**src/rtl/aes_pkg.sv**
```systemverilog
// -----------------------------------------------------------------------------
// aes_pkg
// Shared constants and types for the AES round-key store.
//   NUM_ROUND_KEYS : number of round keys in an AES-128 schedule (11)
//   KEY_W          : width of one round key in bits (128)
//   KEY_ADDR_W     : width of a round-key index / write address (4)
//   key_addr_t     : round-key index type; valid indices are 1..NUM_ROUND_KEYS
//   stream_state_t : state encoding of the key streaming FSM
// -----------------------------------------------------------------------------
package aes_pkg;

    localparam int NUM_ROUND_KEYS = 11;
    localparam int KEY_W          = 128;
    localparam int KEY_ADDR_W     = 4;

    typedef logic [KEY_ADDR_W-1:0] key_addr_t;

    typedef enum logic {
        ST_IDLE   = 1'b0,
        ST_STREAM = 1'b1
    } stream_state_t;

    // True when an address selects a real key entry. Index 0 means "no write"
    // and anything above the key count is unused address space.
    function automatic logic addr_in_range(key_addr_t addr, int num_keys);
        return (addr != '0) && (int'(addr) <= num_keys);
    endfunction

endpackage

```
**src/rtl/round_key_regfile.sv**
```systemverilog
// -----------------------------------------------------------------------------
// round_key_regfile
// Storage for the expanded round keys: NUM_KEYS entries of KEY_W bits,
// indexed 1..NUM_KEYS. One synchronous write port, one combinational read
// port. A read of an out-of-range index returns zero.
//
// Ports
//   clk      in   clock; writes take effect on the rising edge
//   wr_en    in   write strobe (caller guarantees wr_addr is in range)
//   wr_addr  in   entry to write
//   wr_data  in   key to store
//   rd_addr  in   entry to read
//   rd_data  out  contents of entry rd_addr (combinational)
// -----------------------------------------------------------------------------
module round_key_regfile
    import aes_pkg::*;
#(
    parameter int NUM_KEYS = NUM_ROUND_KEYS,
    parameter int KEY_W    = aes_pkg::KEY_W
) (
    input  logic                  clk,
    input  logic                  wr_en,
    input  logic [KEY_ADDR_W-1:0] wr_addr,
    input  logic [KEY_W-1:0]      wr_data,
    input  logic [KEY_ADDR_W-1:0] rd_addr,
    output logic [KEY_W-1:0]      rd_data
);

    logic [KEY_W-1:0] mem [1:NUM_KEYS];

    // NOTE: the key array deliberately has no reset; a valid bitmap in the
    // parent tracks which entries hold real data, so clearing 1408 flops
    // would buy nothing and prevents the array mapping onto plain registers.
    always_ff @(posedge clk) begin
        if (wr_en) begin
            mem[wr_addr] <= wr_data;
        end
    end

    always_comb begin
        rd_data = '0;
        if (addr_in_range(rd_addr, NUM_KEYS)) begin
            rd_data = mem[rd_addr];
        end
    end

endmodule

```
**src/rtl/round_key_store.sv**
```systemverilog
// -----------------------------------------------------------------------------
// round_key_store
// Holds an AES round-key schedule written by the key expander and streams it
// to a consumer over a valid/ready handshake, in forward order (1..N) for
// encryption or reverse order (N..1) for decryption.
//
// Ports
//   clk         in   clock
//   rst         in   synchronous active-high reset
//   wr_addr     in   expander write index, 1..NUM_KEYS; 0 = no write.
//                    Index 1 starts a new schedule and aborts any stream.
//   wr_key      in   key written with wr_addr
//   wr_loaded   in   expander reports the whole schedule has been written
//   start       in   single-cycle request to stream every key
//   decrypt     in   stream order, captured with start (1 = reverse)
//   key_ready   in   consumer accepts key_out this cycle
//   key_out     out  registered round key on offer
//   key_round   out  index of key_out; 0 while key_valid is low
//   key_valid   out  key_out / key_round are valid
//   keys_ready  out  a complete schedule is held and start will be accepted
//   busy        out  a stream is in progress
// -----------------------------------------------------------------------------
module round_key_store
    import aes_pkg::*;
#(
    parameter int NUM_KEYS = NUM_ROUND_KEYS,
    parameter int KEY_W    = aes_pkg::KEY_W
) (
    input  logic                  clk,
    input  logic                  rst,
    input  logic [KEY_ADDR_W-1:0] wr_addr,
    input  logic [KEY_W-1:0]      wr_key,
    input  logic                  wr_loaded,
    input  logic                  start,
    input  logic                  decrypt,
    input  logic                  key_ready,
    output logic [KEY_W-1:0]      key_out,
    output logic [KEY_ADDR_W-1:0] key_round,
    output logic                  key_valid,
    output logic                  keys_ready,
    output logic                  busy
);

    localparam key_addr_t FIRST_IDX = key_addr_t'(1);
    localparam key_addr_t LAST_IDX  = key_addr_t'(NUM_KEYS);
    // Bitmap value right after a new schedule begins: only key 1 present.
    localparam logic [NUM_KEYS:1] FIRST_ONLY = {{(NUM_KEYS-1){1'b0}}, 1'b1};

    stream_state_t state;
    stream_state_t state_next;

    logic [NUM_KEYS:1] valid_map;   // bit i set once key i has been written
    logic              dir_dec;     // order captured at start
    logic              wr_hit;      // wr_addr selects a real entry
    logic              new_sched;   // wr_addr == 1: schedule restarts
    logic              load_first;  // stream accepted; load its first key
    logic              advance;     // transfer of a non-final key
    logic              stop;        // stream ends (final transfer or abort)
    key_addr_t         first_idx;
    key_addr_t         end_idx;
    key_addr_t         step_idx;
    key_addr_t         rd_addr;
    logic [KEY_W-1:0]  rd_data;

    assign wr_hit    = addr_in_range(wr_addr, NUM_KEYS);
    assign new_sched = (wr_addr == FIRST_IDX);
    assign busy      = (state == ST_STREAM);

    // Stream ordering. decrypt is only looked at on the start cycle; during
    // the stream the latched dir_dec steers the walk.
    assign first_idx = decrypt ? LAST_IDX  : FIRST_IDX;
    assign end_idx   = dir_dec ? FIRST_IDX : LAST_IDX;
    assign step_idx  = dir_dec ? (key_round - FIRST_IDX) : (key_round + FIRST_IDX);

    // The register file is read combinationally one cycle ahead, so the next
    // key is registered into key_out on the same edge as the transfer and
    // back-to-back keys need no bubble.
    assign rd_addr = load_first ? first_idx : step_idx;

    round_key_regfile #(
        .NUM_KEYS (NUM_KEYS),
        .KEY_W    (KEY_W)
    ) u_regfile (
        .clk     (clk),
        .wr_en   (wr_hit),
        .wr_addr (wr_addr),
        .wr_data (wr_key),
        .rd_addr (rd_addr),
        .rd_data (rd_data)
    );

    // NOTE: sequential state is always written with non-blocking '<=' so
    // every flop samples pre-edge values regardless of block ordering.
    always_ff @(posedge clk) begin
        if (rst) begin
            state <= ST_IDLE;
        end else begin
            state <= state_next;
        end
    end

    // NOTE: every signal this block drives gets a default before the case,
    // so no path can leave one unassigned and infer a latch.
    always_comb begin
        state_next = state;
        load_first = 1'b0;
        advance    = 1'b0;
        stop       = 1'b0;
        case (state)
            ST_IDLE: begin
                // A schedule restart in the same cycle beats start.
                if (start && keys_ready && !new_sched) begin
                    state_next = ST_STREAM;
                    load_first = 1'b1;
                end
            end
            ST_STREAM: begin
                if (new_sched) begin
                    state_next = ST_IDLE;
                    stop       = 1'b1;
                end else if (key_valid && key_ready) begin
                    if (key_round == end_idx) begin
                        state_next = ST_IDLE;
                        stop       = 1'b1;
                    end else begin
                        advance = 1'b1;
                    end
                end
            end
            default: begin
                state_next = ST_IDLE;
            end
        endcase
    end

    // Schedule bookkeeping and the registered output stage.
    always_ff @(posedge clk) begin
        if (rst) begin
            valid_map  <= '0;
            keys_ready <= 1'b0;
            dir_dec    <= 1'b0;
            key_valid  <= 1'b0;
            key_round  <= '0;
            key_out    <= '0;
        end else begin
            keys_ready <= wr_loaded && (&valid_map) && !new_sched;

            if (new_sched) begin
                valid_map <= FIRST_ONLY;
            end else if (wr_hit) begin
                valid_map[wr_addr] <= 1'b1;
            end

            // key_out only changes on load/advance, so it holds under
            // backpressure and ignores writes to the entry it came from.
            if (load_first) begin
                dir_dec   <= decrypt;
                key_valid <= 1'b1;
                key_round <= first_idx;
                key_out   <= rd_data;
            end else if (advance) begin
                key_round <= step_idx;
                key_out   <= rd_data;
            end else if (stop) begin
                key_valid <= 1'b0;
                key_round <= '0;
            end
        end
    end

endmodule
```
**config.mk**
```make
export PLATFORM = asap7
export DESIGN_NAME = round_key_store
export DESIGN_NICKNAME = d
export VERILOG_FILES = /design/src/rtl/aes_pkg.sv /design/src/rtl/round_key_regfile.sv /design/src/rtl/round_key_store.sv
export SDC_FILE = /design/constraint.sdc
export NUM_CORES = 2
export LEC_CHECK = 0
export BUFFER_PORTS_ARGS = -buffer_cell BUFx4_ASAP7_75t_R
export CAP_MARGIN = 25
export CORE_MARGIN = 1.5
export CORE_UTILIZATION = 60
export CORNER = WC
export CTS_CLUSTER_DIAMETER = 10
export DETAILED_ROUTE_END_ITERATION = 8
export GPL_ROUTABILITY_DRIVEN = 0
export PLACE_DENSITY = 0.9
export SLEW_MARGIN = 20
export SYNTH_ARGS = -nofsm -noshare
export SYNTH_HDL_FRONTEND = slang
export SYNTH_SLANG_ARGS = --single-unit
```
**constraint.sdc**
```tcl
# times in ps, capacitances in fF
create_clock -name clk -period 1300 [get_ports clk]
set_input_delay 130 -clock clk [delete_from_list [all_inputs] [get_ports clk]]
set_output_delay 130 -clock clk [all_outputs]
set_load 10 [all_outputs]
```
**Yosys cells after proc, flatten, opt, wreduce, memory -nomap -nowiden**

Memories as Yosys holds them, arrays and structs flattened.
Index checks and enable logic that the tools add are counted.

- Bitwise operators: 2
- $lt $le $gt $ge: 4
- Reductions and logical operators: 18
- Add/sub/neg operators: 2
- Equal/unequal tests: 3
- Multiplexer cells: 32

Operators by type and width:

| kind | count |
|---|---|
| two-way mux 128 bit | 3 |
| two-way mux 4 bit | 7 |
| two-way mux 1 bit | 20 |
| bitwise OR 11 bit | 1 |
| AND reduction 11 bit | 1 |
| <= comparator 4 bit (second input constant) | 2 |
| logical AND 1 bit | 8 |
| nonzero test 4 bit | 2 |
| nonzero test 2 bit | 3 |
| less-than comparator 4 x 5 -> 1 bit (second input constant) | 1 |
| adder 4 x 1 -> 4 bit (second input constant) | 1 |
| demux 1 bit (select 4 bit) | 1 |
| equality test 4 x 1 -> 1 bit (second input constant) | 1 |
| equality test 4 bit | 1 |
| >= comparator 4 x 1 -> 1 bit (second input constant) | 1 |
| subtractor 4 x 1 -> 4 bit (second input constant) | 1 |
| nonzero test 3 bit | 1 |
| inequality test 2 bit (second input constant) | 1 |
| case mux 1 bit (2 select lines) | 1 |
| AND reduction 2 bit | 1 |
| OR reduction 2 bit | 1 |
| logical NOT 1 bit | 1 |
| NOT 1 bit | 1 |

- Memories kept: 1
- Bits of input ports: 138
- Flip-flop bits (word level): 147
- RAM bits: 1408
- Output and inout port bits: 135

Memory list:

| name | words | bits a word | read ports | clocked after Yosys merged registers in | write ports | RTL line | source |
|---|---|---|---|---|---|---|---|
| u_regfile.mem | 11 | 128 | 1 | 0 | 1 | round_key_regfile.sv:29 | `logic [KEY_W-1:0] mem [1:NUM_KEYS];` |

**Depth between registers and ports, before layout**

- Depth in word-level cells: 11
- Gate-level depth with buffers: 12
- Depth with buffers taken out: 7

**Hierarchy**

Synthesis repeated with hierarchy kept, for this count alone.

- Cell total of the unflattened synthesis: 8146
- Area, all modules: 1044.088 um^2

By module, submodules not included:

| module | instances | area each (um^2) | cells an instance |
|---|---|---|---|
| round_key_regfile | 1 | 935.030 | 7305 |
| round_key_store | 1 | 109.058 | 841 |

**Least setup slack after synthesis**

Ideal clock, no wire load.

- Kind: register to register
- Start point: register key_round[2]
- End point: register key_out[0]
- Stages on the path, launching flop included: 12
- Setup time: 27.4 ps
- Setup slack: 699.0 ps
- Arrival: 573.6 ps
- Cells stage by stage: DFFHQNx1 -> INVx1 -> AND3x1 -> NOR2x1 -> XNOR2x2 -> AO221x1 -> BUFx3 -> NOR2x1 -> BUFx3 -> BUFx2 -> AO32x1 -> BUFx3

- Cells in the longest elaborated chain, start to end: 8

Ends and longest elaborated chain:

| what | RTL line | source |
|---|---|---|
| from (decl) | round_key_store.sv:38 | `output logic [KEY_ADDR_W-1:0] key_round,` |
| from (signal assigned) | round_key_store.sv:159 | `key_round <= first_idx;` |
| from (signal assigned) | round_key_store.sv:162 | `key_round <= step_idx;` |
| adder 4 x 1 -> 4 bit / subtractor 4 x 1 -> 4 bit (equally long branches) | round_key_store.sv:73 | `assign step_idx = dir_dec ? (key_round - FIRST_IDX) : (key_round + FIRST_IDX);` |
| two-way mux 4 bit | round_key_store.sv:73 |  |
| two-way mux 4 bit | round_key_store.sv:78 | `assign rd_addr = load_first ? first_idx : step_idx;` |
| <= comparator 4 bit / nonzero test 4 bit (equally long branches) | aes_pkg.sv:26 | `return (addr != '0) && (int'(addr) <= num_keys);` |
| logical AND 1 bit | aes_pkg.sv:26 |  |
| two-way mux 128 bit | round_key_regfile.sv:42 | `if (addr_in_range(rd_addr, NUM_KEYS)) begin` |
| two-way mux 128 bit | round_key_store.sv:161 | `end else if (advance) begin` |
| two-way mux 128 bit | round_key_store.sv:156 | `if (load_first) begin` |
| to (signal assigned) | round_key_store.sv:160 | `key_out <= rd_data;` |
| to (signal assigned) | round_key_store.sv:163 | `key_out <= rd_data;` |
| to (decl) | round_key_store.sv:37 | `output logic [KEY_W-1:0] key_out,` |

Several ways; a longest one is shown, not always the timed one. The select of a mux whose other input is x is not followed.
A chain may end at the register's enable or synchronous reset.

**Worst setup path in the final report**

- Start point: register key_round[0]
- End point: register key_out[27]

The elaborated chain is that of the path after synthesis.

==> metrics.yaml <==
layout:
  final_cell_mix: "AO21x1 (1,776), DFFHQNx1 (1,554), NOR2x1 (1,192), AND2x2 (523), INVx1 (372)"
  multi_input_area_um2: 474
  regArea_um2: 453
  nFillCells: 7571
  final_common_cell: "AO21x1"
  drive_gt1_frac: 0.228
  final_cell_count_no_fill: 7875
  antennaDiodeCount: 0
  layout.nets: 7567
  area_delta_synth_final_pct: 2.22
setup_path:
  slowest_delay_ps: 190
  r2r_slack_ps: 375
  path_max_fanout: 83
  arrival_ps: 1069
  cp.required_ps: 1444
  path_cells: "FAx1 > INVx3 > AO21x2 > BUFx6f > NAND2x1 > BUFx5 > OA211x2 > OR3x1 > AO32x1"
  slowest_stage: "DFFHQNx3"
  critPathTopFamily: "buffers and inverters"
  endpoint_kind: "register"
  path_class: "reg2reg"
  start_kind: "register"
  critPathBufInv: 3
synthesis:
  syn_inst: 7861
  syn-num-nets: 8000
  syn_area_um2: 1010
  synth_fa_ha_area_frac: 0.000201
  yosysTopAreaCell: "DFFHQNx1"
  synth_comb_area_leader: "compound AO/OA/AOI/OAI gates"
  yosys_warnings: 1
  synth_compound_area_frac: 0.270
  ys_seq_elements: 1555
  yosys.area_share.simple: 0.196
  synth_cell_types: 35
  synthXorXnorAreaFrac: 0.000633
  synth_top_area_share: 0.447
  ys_top_cells_by_area: "DFFHQNx1 (45%), AO21x1 (15%), NOR2x1 (10%)"
  syn_avg_cell_area_um2: 0.129
  ys_seq_area_frac: 0.447
outcome:
  status: "finished, violations left"
  violations: "max-slew violations"
sta:
  fin_crit_sh: 0.712
  hold_viol_final: 0
  rsz0062_at_grt: "no"
  maxSlewViolCount: 14
  tns_ps: 0
  tightest_slew_ps: 325
  min_period_ps: 925
  setup_viol: 0
  max_clock_freq_ghz: 1.08
  relSlewSlack: -0.0149
  clock_skew_ps: 19.5
worst_hold_path:
  min_path_type: "in2reg"
routing:
  wl_per_cell_um: 2.94
  drc: 0
  ant_nets: 0
  wl_mm: 23.1
  via_per_inst: 8.76
  drt_iter0_drc: 1999
  num_vias: 69000
  dr.pass1.iters: 5
global_routing:
  grt_util_m3: 0.293
  grt_pass1_wl_mm: 34.6
  grt.busiest_layer: "M2"
  m2_usage: 0.314
  grt_use_m4: 0.0361
  grt.total_usage: 0.137
  grt_pass1_vias: 61900
  grt_max_degree: 112
  grt_overflow_total: 0
placement:
  dp_hpwl_mm: 13.2
  dpl.cell_count: 7707
  io_buffers: 272
cts:
  clock_latency_ps: 165
  post-cts-setup-buffer-count: 0
  clock-sinks: 1555
  holdBufCountCts: 0
  cts_tree: "built"
  htree_levels: 3
  path_clk_slew_ps: 29
  ctsResizeCount: 0
  numCtsBuffers: 82
  ctsLongestPathBuffers: 3
  cts_root_buf: "BUFx8"
power:
  p_sw_w: 0.000755
  peakVddDrop_mv: 1.41
  pwr-share-clk: 0.271
  internal_power_w: 0.00228
  p_comb_frac: 0.203
  power.density_nw_per_um2: 2940
  swShare: 0.247
  p_leak_nw: 12500
  pwr-share-seq: 0.526
floorplanning:
  die-height_um: 44.1
  die_w_um: 44.1
  start_util: 0.605
  ios: 273
  die_area_um2: 1950
  rows: 151
  core_area_um2: 1680
flow_run:
  cap_violations: 0
[worst paths after layout]
path | start | to | depth (start not counted)
worst min-delay path | wr_key[113] | u_regfile.mem[11][113] | 2
worst max register to register | key_round[0] | key_out[27] | 9
worst max-delay path | key_round[0] | key_out[27] | 9
worst min register to register | valid_map[1] | valid_map[1] | 1
[metal layers]
metal  routed length [um]  vias up  share of wire
M7                      0        -              0
M6                     17        0        0.00073
M5                    601       12          0.026
M4                   3740      490           0.16
M3                  11500     5830           0.50
M2                   7260    37100           0.31
M1                      -    25600              -
[Yosys cell counts (all sizes together)]
library cell,n
NAND2,229
OA22,110
OA21,135
DFFHQN,1555
OR3,188
AND4,37
BUF,917
OR4,23
AO22,17
AND3,15
OA211,340
AO21,1779
AO32,242
NOR2,1192
AO222,17
AOI211,18
AND2,524
XNOR2,3
FA,1
OR2,19
NAND3,19
XOR2,1
INV,377
AO221,1
OAI22,2
AOI21,6
OAI21,94
[worst register-to-register path, stage by stage, from the launching register on]
cell	delay, ps
DFFHQNx3	190
FAx1	147
INVx3	95
AO21x2	58
BUFx6f	47
NAND2x1	35
BUFx5	97
OA211x2	142
OR3x1	46
AO32x1	49
[kinds of logic after synthesis]
family                     Yosys count
AOI/OAI and AO/OA                 2761
and+or+nand+nor                   2246
DFF                               1555
xor gates and xnor gates             4
buffers and inverters             1294
adders and majority gates            1
[cell type report]
class,count,share of cell area
multi-input combinational,5012,0.457
timing repair buffer,400,0.0429
clock buffer,125,0.0320
inverter,377,0.0160
clock inverter,28,0.00391
sequential,1555,0.438
tap,378,0.0106
[state kept, by name, indices dropped and copies added, names as in the netlist]
name,count
u_regfile.mem,1408
keys_ready,1
dir_dec,1
key_out,128
key_round,4
key_valid,1
busy,1
valid_map,11
[power by group through the flow]
stage	Combinational [W]	Clock, W	Sequential, W
floorplan	0.000567	0	0.00162
global placement	0.000598	0	0.00163
detailed placement	0.000609	0	0.00164
CTS	0.000614	0.000823	0.00161
global route	0.000648	0.000855	0.00162
finish	0.000619	0.000826	0.00161
[per-stage QoR]
stage | setup WS, ps | hold slack, ps | total power [W] | instance area [um^2] | util
2_1_floorplan | 699 | 75.4 | 0.00219 | 1010 | -
5_1_grt | 368 | 5.60 | 0.00312 | 1040 | 0.619
4_1_cts | 298 | 9.23 | 0.00304 | 1030 | 0.616
3_5_place_dp | 317 | 78.7 | 0.00225 | 995 | 0.594
3_3_place_gp | 337 | 77.6 | 0.00223 | 995 | 0.594
6_report | 375 | 19.6 | 0.00305 | 1040 | 0.619
Power figures use the tool's default switching activity.
